### config.mk
export PLATFORM = asap7
export DESIGN_NAME = n64_cmd_decode
export DESIGN_NICKNAME = d
export VERILOG_FILES = /design/src/rtl/n64_pkg.sv /design/src/rtl/n64_line_sampler.sv /design/src/rtl/n64_cmd_decode.sv
export SDC_FILE = /design/constraint.sdc
export NUM_CORES = 1
export LEC_CHECK = 0
export ABC_AREA = 1
export BUFFER_PORTS_ARGS = -buffer_cell BUFx2_ASAP7_75t_R
export CAP_MARGIN = 5
export CORE_ASPECT_RATIO = 0.5
export CORE_MARGIN = 1
export CORE_UTILIZATION = 45
export CORNER = TC
export CTS_CLUSTER_DIAMETER = 15
export DETAILED_ROUTE_END_ITERATION = 16
export PLACE_DENSITY = 0.63
export SLEW_MARGIN = 20
export SYNTH_ARGS = -nofsm -noshare
export SYNTH_HDL_FRONTEND = slang
export SYNTH_SLANG_ARGS = --single-unit
### constraint.sdc
# times in ps, capacitances in fF
create_clock -name clk -period 345 [get_ports clk]
set_input_delay 34.5 -clock clk [delete_from_list [all_inputs] [get_ports clk]]
set_output_delay 34.5 -clock clk [all_outputs]
set_load 0.5 [all_outputs]
### src/rtl/n64_pkg.sv
// Shared constants, state encoding and command decode helper for the N64 command decoder.
// The optional majority filter is selected with N64_GLITCH_FILTER_EN (see n64_line_sampler).
package n64_pkg;

  localparam logic [6:0] SAMPLE_TICK  = 7'd24;
  localparam logic [6:0] TIMEOUT_TICK = 7'd96;
  localparam logic [6:0] GAP_TICK     = 7'd24;
  localparam logic [6:0] TICK_MAX     = 7'h7F;

  localparam logic LINE_IDLE = 1'b1;

  localparam logic [7:0] CMD_INFO   = 8'h00;
  localparam logic [7:0] CMD_RESET  = 8'hFF;
  localparam logic [7:0] CMD_STATUS = 8'h01;
  localparam logic [7:0] CMD_READ   = 8'h02;
  localparam logic [7:0] CMD_WRITE  = 8'h03;

  localparam logic [3:0] RESP_INFO   = 4'd0;
  localparam logic [3:0] RESP_STATUS = 4'd1;
  localparam logic [3:0] RESP_READ   = 4'd2;
  localparam logic [3:0] RESP_WRITE  = 4'd3;

  // Bits in a frame including the command byte; write carries 2 address + 32 data bytes.
  localparam logic [8:0] BITS_SHORT = 9'd8;
  localparam logic [8:0] BITS_READ  = 9'd24;
  localparam logic [8:0] BITS_WRITE = 9'd280;
  localparam logic [8:0] ADDR_END   = 9'd24;

  typedef enum logic [2:0] {
    StIdle,
    StBitLow,
    StBitHigh,
    StStop,
    StGap,
    StResp
  } state_e;

  typedef struct packed {
    logic       valid;
    logic [3:0] code;
    logic [8:0] total_bits;
  } cmd_info_t;

  function automatic cmd_info_t decode_cmd(input logic [7:0] cmd);
    cmd_info_t info;
    info.valid      = 1'b1;
    info.code       = RESP_INFO;
    info.total_bits = BITS_SHORT;
    case (cmd)
      CMD_INFO, CMD_RESET: info.code = RESP_INFO;
      CMD_STATUS:          info.code = RESP_STATUS;
      CMD_READ: begin
        info.code       = RESP_READ;
        info.total_bits = BITS_READ;
      end
      CMD_WRITE: begin
        info.code       = RESP_WRITE;
        info.total_bits = BITS_WRITE;
      end
      default:             info.valid = 1'b0;
    endcase
    return info;
  endfunction

endpackage

### src/rtl/n64_line_sampler.sv
// Synchronizes the raw N64 line, optionally majority-filters it (N64_GLITCH_FILTER_EN),
// and produces strobe-qualified falling/rising edge pulses.
module n64_line_sampler
  import n64_pkg::*;
(
  input  logic clk_i,
  input  logic rst_ni,
  input  logic clk12_i,
  input  logic n64_in_i,
  output logic line_o,
  output logic fall_o,
  output logic rise_o
);

  logic sync1_q, sync2_q;
  logic prev_q;
  logic line;

  always_ff @(posedge clk_i or negedge rst_ni) begin
    if (!rst_ni) begin
      sync1_q <= LINE_IDLE;
      sync2_q <= LINE_IDLE;
    end else if (clk12_i) begin
      sync1_q <= n64_in_i;
      sync2_q <= sync1_q;
    end
  end

`ifdef N64_GLITCH_FILTER_EN
  logic [2:0] win_q;

  always_ff @(posedge clk_i or negedge rst_ni) begin
    if (!rst_ni) begin
      win_q <= {3{LINE_IDLE}};
    end else if (clk12_i) begin
      win_q <= {win_q[1:0], sync2_q};
    end
  end

  // A single-sample pulse never wins the vote; real edges appear two strobes later.
  assign line = (win_q[0] & win_q[1]) | (win_q[0] & win_q[2]) | (win_q[1] & win_q[2]);
`else
  assign line = sync2_q;
`endif

  always_ff @(posedge clk_i or negedge rst_ni) begin
    if (!rst_ni) begin
      prev_q <= LINE_IDLE;
    end else if (clk12_i) begin
      prev_q <= line;
    end
  end

  assign line_o = line;
  assign fall_o = clk12_i & prev_q & ~line;
  assign rise_o = clk12_i & ~prev_q & line;

endmodule

### src/rtl/n64_cmd_decode.sv
// N64 console command frame decoder: decodes command byte, captures address, signals reply.
// Build with N64_GLITCH_FILTER_EN to add the 3-sample majority filter on the line.
module n64_cmd_decode
  import n64_pkg::*;
(
  input  logic        clk,
  input  logic        rst_n,
  input  logic        clk12,
  input  logic        n64_in,
  input  logic        resp_done,
  output logic [4:0]  Response,
  output logic [15:0] addr,
  output logic        cmd_valid,
  output logic        frame_err
);

  logic line, fall, rise;

  n64_line_sampler u_sampler (
    .clk_i    (clk),
    .rst_ni   (rst_n),
    .clk12_i  (clk12),
    .n64_in_i (n64_in),
    .line_o   (line),
    .fall_o   (fall),
    .rise_o   (rise)
  );

  state_e      state_q;
  logic [6:0]  tick_q, tick_d;
  logic [6:0]  run_q, run_d;
  logic [8:0]  bit_cnt_q, total_q;
  logic [7:0]  cmd_sh_q;
  logic [15:0] addr_sh_q;
  logic [3:0]  code_q;
  logic [4:0]  resp_q;
  logic [15:0] addr_q;
  logic        cmd_valid_q, frame_err_q;

  logic        line_edge, sample_now, run_timeout, gap_done, last_bit, has_addr;
  logic [7:0]  cmd_byte;
  cmd_info_t   cmd_info;

  // tick_q measures time since the last falling edge; run_q measures how long the line
  // has held its current level and drives the stuck-line timeout and the reply gap.
  always_comb begin
    line_edge   = fall | rise;
    tick_d      = (tick_q == TICK_MAX) ? tick_q : tick_q + 7'd1;
    run_d       = line_edge ? 7'd0 : ((run_q == TICK_MAX) ? run_q : run_q + 7'd1);
    sample_now  = (tick_q == SAMPLE_TICK - 7'd1);
    run_timeout = !line_edge && (run_q >= TIMEOUT_TICK - 7'd1);
    gap_done    = !line_edge && (run_q >= GAP_TICK - 7'd1);
    cmd_byte    = {cmd_sh_q[6:0], line};
    cmd_info    = decode_cmd(cmd_byte);
    last_bit    = (bit_cnt_q == total_q);
    has_addr    = (code_q == RESP_READ) || (code_q == RESP_WRITE);
  end

  always_ff @(posedge clk or negedge rst_n) begin
    if (!rst_n) begin
      state_q     <= StIdle;
      tick_q      <= 7'd0;
      run_q       <= 7'd0;
      bit_cnt_q   <= 9'd0;
      total_q     <= 9'd0;
      cmd_sh_q    <= 8'd0;
      addr_sh_q   <= 16'd0;
      code_q      <= 4'd0;
      resp_q      <= 5'd0;
      addr_q      <= 16'd0;
      cmd_valid_q <= 1'b0;
      frame_err_q <= 1'b0;
    end else begin
      cmd_valid_q <= 1'b0;
      frame_err_q <= 1'b0;
      if (clk12) begin
        tick_q <= tick_d;
        run_q  <= run_d;
        unique case (state_q)
          StIdle: begin
            if (fall) begin
              state_q   <= StBitLow;
              tick_q    <= 7'd0;
              bit_cnt_q <= 9'd0;
              total_q   <= BITS_SHORT;
            end
          end
          StBitLow: begin
            if (sample_now) begin
              bit_cnt_q <= bit_cnt_q + 9'd1;
              state_q   <= StBitHigh;
              if (bit_cnt_q < BITS_SHORT) begin
                cmd_sh_q <= cmd_byte;
              end else if (bit_cnt_q < ADDR_END) begin
                addr_sh_q <= {addr_sh_q[14:0], line};
              end
              if (bit_cnt_q == BITS_SHORT - 9'd1) begin
                if (cmd_info.valid) begin
                  code_q  <= cmd_info.code;
                  total_q <= cmd_info.total_bits;
                end else begin
                  frame_err_q <= 1'b1;
                  state_q     <= StIdle;
                end
              end
            end
          end
          StBitHigh: begin
            if (fall) begin
              tick_q  <= 7'd0;
              state_q <= last_bit ? StStop : StBitLow;
            end else if (run_timeout) begin
              frame_err_q <= 1'b1;
              state_q     <= StIdle;
            end
          end
          StStop: begin
            if (rise) begin
              state_q <= StGap;
            end else if (run_timeout) begin
              frame_err_q <= 1'b1;
              state_q     <= StIdle;
            end
          end
          StGap: begin
            if (fall) begin
              frame_err_q <= 1'b1;
              state_q     <= StIdle;
            end else if (gap_done) begin
              resp_q      <= {1'b1, code_q};
              cmd_valid_q <= 1'b1;
              if (has_addr) begin
                addr_q <= addr_sh_q;
              end
              state_q <= StResp;
            end
          end
          StResp: begin
            // Line activity is ignored here, so a same-strobe falling edge is dropped.
            if (resp_done) begin
              resp_q[4] <= 1'b0;
              state_q   <= StIdle;
            end
          end
          default: state_q <= StIdle;
        endcase
      end
    end
  end

  assign Response  = resp_q;
  assign addr      = addr_q;
  assign cmd_valid = cmd_valid_q;
  assign frame_err = frame_err_q;

endmodule

After elaboration in Yosys (flattened, before gate mapping)
Index checks and enable logic that the tools add are counted.
{"block": "op_classes", "div": 0, "add_sub_neg": 3, "n_eq_ne": 25, "n_reduce_logical": 20, "bitwise_logic": 9, "multipliers": 0, "n_shift": 0, "mux": 45, "n_lt_le_gt_ge": 4}
{"cell": "9-bit two-way mux", "n": 6}
{"cell": "9-bit case mux with 2 select lines", "n": 3}
{"cell": "7-bit two-way mux", "n": 5}
{"cell": "5-bit AND reduction", "n": 5}
{"cell": "3-bit two-way mux", "n": 8}
{"cell": "3-bit case mux with 6 select lines", "n": 1}
{"cell": "8-bit by 2-bit equality test with 1-bit output (second input constant)", "n": 2}
{"cell": "2-bit != test (second input constant)", "n": 8}
{"cell": "7-bit by 1-bit adder with 7-bit output (second input constant)", "n": 2}
{"cell": "7-bit equality test (second input constant)", "n": 2}
{"cell": "1-bit two-way mux", "n": 14}
{"cell": "4-bit AND reduction", "n": 3}
{"cell": "5-bit two-way mux", "n": 2}
{"cell": "9-bit by 1-bit adder with 9-bit output (second input constant)", "n": 1}
{"cell": "9-bit by 3-bit equality test with 1-bit output (second input constant)", "n": 1}
{"cell": "9-bit equality test", "n": 1}
{"cell": "9-bit by 4-bit less-than comparator with 1-bit output (second input constant)", "n": 1}
{"cell": "9-bit by 5-bit less-than comparator with 1-bit output (second input constant)", "n": 1}
{"cell": "4-bit by 2-bit equality test with 1-bit output (second input constant)", "n": 2}
{"cell": "8-bit by 1-bit equality test with 1-bit output (second input constant)", "n": 1}
{"cell": "8-bit equality test (second input constant)", "n": 1}
{"cell": "8-bit logical NOT", "n": 1}
{"cell": "7-bit by 5-bit equality test with 1-bit output (second input constant)", "n": 1}
{"cell": "7-bit by 5-bit >= comparator with 1-bit output (second input constant)", "n": 1}
{"cell": "other kinds (21)", "n": 33}
{"block": "totals", "mem_count": 0, "ram_bits": 0, "register_bits": 88, "output_inout_bits": 23, "latch_bits": 0, "word_cells": 122, "rom_bits": 0}

Depth between registers and ports, before layout
Gate-level depths: netlist of run 1.
{"block": "depth", "ltp_word": 10, "ltp_mapped": 10}

Hierarchy
From an unflattened synthesis of run 1, not the netlist that was laid out.
{"block": "hier_totals", "cells_unflattened": 461, "area_unflattened_um2": 66.164}
{"module": "n64_cmd_decode", "n_inst": 1, "seq_area_each_um2": 28.431, "area_per_inst_um2": 63.394, "cells_per_inst": 443}
{"module": "n64_line_sampler", "n_inst": 1, "seq_area_each_um2": 1.137, "area_per_inst_um2": 2.770, "cells_per_inst": 18}

Least setup slack after synthesis of run 1
No wires, ideal clock.
{"block": "synth_timing", "kind": "register -> register", "start": "reg state_q[1]", "end": "reg addr_sh_q[5]", "t_arrival_ps": 271.9, "required_time_ps": 318.1, "setup_ps": 26.9, "path_slack_ps": 46.2, "path_stages_with_launch": 11, "period_less_slack_ps": 298.8, "cell_sequence": "DFFASRHQNx1 INVx3 NOR2x2 NAND2x2 INVx3 AND3x2 NAND2x2 NOR2x2 BUFx6f NAND2x2 OAI21x1"}
{"block": "synth_between", "elab_chain_len": 2}
{"element": "start, declared", "line": "n64_cmd_decode.sv:29", "text": "state_e state_q;"}
{"element": "start signal, assigned", "line": "n64_cmd_decode.sv:61", "text": "state_q <= StIdle;"}
{"element": "start signal, assigned", "line": "n64_cmd_decode.sv:82", "text": "state_q <= StBitLow;"}
{"element": "start signal, assigned", "line": "n64_cmd_decode.sv:91", "text": "state_q <= StBitHigh;"}
{"element": "3-bit by 1-bit equality test with 1-bit output", "line": "n64_cmd_decode.sv:79", "text": "unique case (state_q)"}
{"element": "5-bit AND reduction (no source line)"}
{"element": "end signal, assigned", "line": "n64_cmd_decode.sv:95", "text": "addr_sh_q <= {addr_sh_q[14:0], line};"}
{"element": "end, declared", "line": "n64_cmd_decode.sv:34", "text": "logic [15:0] addr_sh_q;"}
No other way between the ends.
A chain may end at the register's enable or synchronous reset.

Worst setup path after layout of run 1
{"block": "layout_timing", "start": "reg u_sampler.sync2_q, in the netlist u_sampler.line_o", "end": "reg run_q[0]"}
{"block": "layout_between", "elab_chain_len": 5, "word_cells_on_any_way": 7, "classes_between": "eq/ne (1); mux (1); bitwise (4); reduce/logical (1)"}
{"element": "start, declared", "line": "n64_line_sampler.sv:15", "text": "logic sync1_q, sync2_q;"}
{"element": "start signal, assigned", "line": "n64_line_sampler.sv:25", "text": "sync2_q <= sync1_q;"}
{"element": "1-bit NOT", "line": "n64_line_sampler.sv:55", "text": "assign fall_o = clk12_i & prev_q & ~line;"}
{"element": "1-bit bitwise AND", "line": "n64_line_sampler.sv:55"}
{"element": "1-bit OR (*)", "line": "n64_cmd_decode.sv:47", "text": "line_edge = fall | rise;"}
{"element": "2-bit != test (no source line)"}
{"element": "2-bit AND reduction (no source line)"}
{"element": "end signal, assigned", "line": "n64_cmd_decode.sv:78", "text": "run_q <= run_d;"}
{"element": "end, declared", "line": "n64_cmd_decode.sv:31", "text": "logic [6:0] run_q, run_d;"}
Every way passes the cells marked *; elsewhere a longest branch is shown, timed or not.

==> flow_summary.toml, run 1 <==
[run_status]
outcome = "completed"

[detailed_routing]
wl_um = 1085
dr_total_vias = 4250
drtPass1Iterations = 2
via_per_inst = 6.250
drc_errors = 0
postRouteAntennaNets = 0
drt-wirelength-per-cell_um = 1.596
first_iter_violations = 94

[clocking]
cts_max_level = 3
clkLatencyLatePin_ps = 67
cts.path.max_buffers = 2
cts_made_buffers = 9
cts_tree = "built"
cts.sinks = 78
cts_root_buf = "BUFx4"
clk_pin_slew_ps = 30

[critical_path]
cp-endpoint = "run_q[0]$_DFFE_PN0P_"
slowest_stage = "DFFASRHQNx1"
crit_chain = "NAND2x2 -> NOR2x2 -> INVx2 -> NAND3x1 -> INVx1 -> AO21x1 -> NOR2x1 -> AOI21x1"
worstSetupPathType = "register to register"
cp-startpoint = "u_sampler.line_o$_DFFE_PN1P_"
reg2reg_slack_ps = 22
reg2regPathDepth = 8
path_buf_inv = 2
cp_top_family = "simple AND/OR/NAND/NOR gates"
slowest_delay_ps = 87
r2r-start = "u_sampler.line_o$_DFFE_PN1P_"
worst_ep_required_time_ps = 392
r2r-end = "run_q[0]$_DFFE_PN0P_"
critical_path.max_fanout = 7
cp-end-kind = "register"
worst-path-stages = 8
arrival_ps = 371
start_kind = "register"

[die]
die_h_um = 10.81
die_w_um = 19.62
core_um2 = 151.6
start_util = 0.4606
rows = 32
ioPinCount = 28
dieArea_um2 = 212.0

[synth]
yosysSeqAreaShare = 0.4234
async_reset_ff_frac = 1.000
synthCells = 496
yosysUniqueCellTypes = 35
ys_top_cells_by_area = "DFFASRHQNx1 42%, OAI21x1 12%, NAND2x1 8.5%, NAND3x1 5.3%, INVx1 4.9%"
ys.flop_type = "DFFASRHQNx1"
synth_top_area_share = 0.4234
ys_warn_count = 1
syn_avg_cell_area_um2 = 0.1408
syn-cell-area_um2 = 69.84
synth_seq_cells = 78
synth.largest_area_cell = "DFFASRHQNx1"
synth_common_cells = "78 x DFFASRHQNx1, 78 x INVx1, 74 x OAI21x1"

[placement]
placed_area_um2 = 76.36
place_congestion = 0.5614
numPortBuffers = 25
dp_hpwl_um = 835

[timing]
fmax_ghz = 3.093
rsz0062_at_grt = "no"
fin_crit_ps = 323.3
fin_hold_ws_ps = 15.05
finalSetupTns_ps = 0
slew_headroom = 0.5350
worst_slew_pin_slew_ps = 148.8
final_hold_viol_count = 0
setup_viol = 0
period_share = 0.9370
skew_ps = 5.627
slew_violations = 0

[global_routing]
grt_overflow_total = 0
grt_pass1_vias = 4017
grt_max_degree = 31
grt_usage = 0.06982
grt_pass1_wl_um = 1901

[power]
p_seq_frac = 0.381
internal-power_uw = 390.5
p_leak_nw = 58.47
powerDensity_nw_per_um2 = 8650
power.switching_uw = 289.9
ir_worst_vdd_mv = 2.183
clkPwrFrac = 0.260
p_sw_frac = 0.4260
comb_power_share = 0.358

[finish]
post-route-util = 0.5188
drive_above_1_share = 0.1948
fin_nets = 616
n_antenna_cell = 0
syn_to_final_growth_pct = 12.65
final_area_um2 = 78.67

[flow_run]
max_cap_viol_count = 0

[worst_hold_path]
hold_class = "input port to async pin"
-- flip-flops by register name (all words and copies together) (netlist names) --
name and count:
tick_q 7, addr_sh_q 16, u_sampler.line_o 1, frame_err 1
cmd_valid 1, total_q 3, u_sampler.prev_q 1, code_q 2
bit_cnt_q 9, cmd_sh_q 7, addr 16, Response 3
u_sampler.sync1_q 1, state_q 3, run_q 7
-- worst min-delay path, delay by kind of cell --
kind     cells  cell delay [ps]
buf+inv      3               89
-- routing by layer --
| metal | vias up | routed length [um] | track usage |
|---|---|---|---|
| M1 | 1710 | - | - |
| M2 | 2385 | 472 | 0.1705 |
| M3 | 137 | 512 | 0.1315 |
| M4 | 18 | 84 | 0.02463 |
| M5 | 0 | 16 | 0.01477 |
| M6 | 0 | 0 | 0 |
| M7 | - | 0 | 0 |
-- cells by family after synthesis --
kind of cell           share of synthesized area
flip-flops                                0.4234
other                                   0.001253
buffers and inverters                    0.08768
AND/OR/NAND/NOR                           0.2800
XOR/XNOR                                 0.01608
AO/OA/AOI/OAI                             0.1916
-- worst min-delay path by stage --
stage | endpoint | slack, ps | depth (start not counted)
after floorplan | u_sampler.line_o$_DFFE_PN1P_ | 8 | 0
after global placement | addr_sh_q[1]$_DFFE_PN0P_ | 56 | 1
after detailed placement | addr_sh_q[1]$_DFFE_PN0P_ | 57 | 1
after CTS | u_sampler.sync1_q$_DFFE_PN1P_ | 0.6 | 3
after global routing | u_sampler.prev_q$_DFFE_PN1P_ | 14 | 4
final | addr[13]$_DFFE_PN0P_ | 15 | 3
-- power groups by stage --
stage / registers, mW / clock network [mW] / logic [mW]
6_report: 0.259 / 0.177 / 0.244
5_1_grt: 0.262 / 0.189 / 0.258
4_1_cts: 0.260 / 0.182 / 0.245
3_5_place_dp: 0.266 / 0 / 0.243
3_3_place_gp: 0.266 / 0 / 0.242
2_1_floorplan: 0.263 / 0 / 0.209
-- layout make-up --
cell class | count | area [um2]
clock buffer | 10 | 1.123
tie | 80 | 3.499
multi-input combinational | 310 | 34.06
inverter | 86 | 3.966
sequential | 78 | 29.57
clock inverter | 6 | 0.8311
fill | 819 | 72.96
timing repair buffer | 46 | 3.762
tap | 64 | 1.866
-- placed cells by master, fill, tap and decap left out, types with 8 or more instances in the layout --
master | synthesis | layout
AND2x2 | 8 | 8
AND3x1 | 9 | 9
AO21x1 | 15 | 15
AOI21x1 | 15 | 15
BUFx2 | 6 | 30
BUFx3 | 7 | 13
BUFx4 | 0 | 9
DFFASRHQNx1 | 78 | 78
INVx1 | 78 | 78
NAND2x1 | 68 | 68
NAND2x2 | 10 | 10
NAND3x1 | 23 | 23
NOR2x1 | 38 | 38
OA21x2 | 10 | 10
OAI21x1 | 74 | 74
OR3x1 | 9 | 9
TIEHIx1 | 1 | 78
-- what timing repair did --
item                                    CTS  global route
hold buffers                              3             2
endpoints found under the setup margin    0             0
endpoints found under the hold margin    26             4
resized for setup                         0             0
setup buffers                             0             0
-- through the flow --
step	setup WS (ps)	power, mW	std cells
after floorplan	46.21	0.4720	574
after global placement	22.66	0.5079	659
after detailed placement	21.01	0.5096	659
after CTS	21.76	0.6862	678
after global routing	5.094	0.7094	680
final	21.73	0.6805	680
Power figures use the tool's default switching activity.
==> inputs of run 2 (changes only) <==
Settings changed: CORE_UTILIZATION 45 to 62, PLACE_DENSITY 0.63 to 0.82.
==> flow_summary.toml, run 2 (synthesis results as in run 1) <==
[run_status]
outcome = "completed"

[timing]
skew_ps = 4.544
timing.final.ws_setup_ps = 24.86
fin_hold_ws_ps = 1.060
rsz0062_at_grt = "no"
setup_viol = 0
fmax_ghz = 3.124
fin_crit_ps = 320.1
period_share = 0.9279
slew_violations = 0
final_hold_viol_count = 0
finalSetupTns_ps = 0
worst_slew_pin_slew_ps = 123.9
slew_headroom = 0.6128

[finish]
syn_to_final_growth_pct = 12.40
post-route-util = 0.7199
fill_cells = 584
final_area_um2 = 78.50
multi_input_area_um2 = 34.06
fin_nets = 615
n_antenna_cell = 0
final_cell_mix = "78 x DFFASRHQNx1, 78 x TIEHIx1, 78 x INVx1, 74 x OAI21x1, 68 x NAND2x1"
fin_cells = 669
drive_above_1_share = 0.1935
seq_area_um2 = 29.57

[power]
p_leak_nw = 58.92
p_seq_frac = 0.379
internal-power_uw = 399.9
powerDensity_nw_per_um2 = 8707
power.switching_uw = 283.6
comb_power_share = 0.362
power_uw = 683.5
ir_worst_vdd_mv = 2.959
clkPwrFrac = 0.259
p_sw_frac = 0.4149

[global_routing]
grt_usage = 0.08727
grt_overflow_total = 0
grt_pass1_wl_um = 1821
grt_pass1_vias = 4028
grt_max_degree = 53

[critical_path]
slowest_delay_ps = 87
reg2reg_slack_ps = 25
worstSetupPathType = "register to register"
start_kind = "register"
arrival_ps = 366
cp-end-kind = "register"
cp_top_family = "simple AND/OR/NAND/NOR gates"
crit_chain = "NAND2x2 -> NOR2x2 -> INVx2 -> NAND3x1 -> INVx1 -> AO21x1 -> NOR2x1 -> AOI21x1"
critical_path.max_fanout = 7
slowest_stage = "DFFASRHQNx1"
path_buf_inv = 2
worst_ep_required_time_ps = 391

[die]
die_w_um = 17.01
dieArea_um2 = 161.7
ioPinCount = 28
die_h_um = 9.505
core_um2 = 109.0
start_util = 0.6405
rows = 27

[detailed_routing]
drt-m2-wl_um = 419
dr_total_vias = 4298
drt-wirelength-per-cell_um = 1.570
via_per_inst = 6.425
drc_errors = 0
first_iter_violations = 125
wl_um = 1050
top_layer = "M5"
postRouteAntennaNets = 0
drtPass1Iterations = 4
m3WireLength_um = 520
wl_m4_um = 95

[placement]
numPlacedInstances = 651
place_ws_ps = 27.63
numPortBuffers = 25
dp_hpwl_um = 812.9
place_congestion = 0.5726
placed_area_um2 = 76.36

[clocking]
cts_resized = 0
cts_tree = "built"
cts_max_level = 3
clk_pin_slew_ps = 26
cts.path.max_buffers = 2
cts_setup_buffers = 0
clkLatencyLatePin_ps = 64
cts_root_buf = "BUFx4"
cts_made_buffers = 9
cts.sinks = 78

[worst_hold_path]
hold_class = "input port to async pin"

[flow_run]
max_cap_viol_count = 0
==> run 2: cell count changes in the layout (fill, tap and decap cells not counted), sizes merged <==
cell	previous run	this run
INV	91	90
==> run 2: timing repair <==
item | 4_1_cts | 5_1_grt
setup endpoints to repair | 0 | 0
hold buffers | 2 | 0
endpoints found under the hold margin | 24 | 0
==> run 2: power by group through the flow <==
stage,clock [mW],sequential (mW),combinational (mW)
finish,0.177,0.259,0.247
global route,0.190,0.261,0.261
CTS,0.181,0.259,0.248
detailed placement,0,0.265,0.247
global placement,0,0.264,0.245
floorplan,0,0.263,0.209
==> run 2: layout make-up <==
class	count	share of cell area
clock buffer	11	0.01653
clock inverter	5	0.008915
inverter	86	0.05052
multi-input combinational	310	0.4339
sequential	78	0.3767
tap	54	0.02006
tie	80	0.04458
timing repair buffer	45	0.04885
==> run 2: final timing paths <==
kind | from | depth (start not counted) | end
max | u_sampler.line_o$_DFFE_PN1P_ | 8 | run_q[0]$_DFFE_PN0P_
min | rst_n | 2 | tick_q[0]$_DFFE_PN0P_
max reg2reg | u_sampler.line_o$_DFFE_PN1P_ | 8 | run_q[0]$_DFFE_PN0P_
min reg2reg | addr_sh_q[0]$_DFFE_PN0P_ | 1 | addr_sh_q[0]$_DFFE_PN0P_
max in group asynchronous | rst_n | 3 | addr[11]$_DFFE_PN0P_
min in group clk | n64_in | 3 | u_sampler.sync1_q$_DFFE_PN1P_
==> run 2: metal layers <==
layer  GRT usage  up-vias
M7             0        -
M6             0        0
M5       0.01857        0
M4       0.02913       18
M3        0.1746      175
M2        0.2039     2397
M1             -     1708
==> run 2: worst register-to-register path: cells and delay by family, from the launching register on <==
family | cells | stage delay (ps)
buf+inv | 2 | 45
simple gates | 4 | 104
compound gates | 2 | 66
flops | 1 | 87
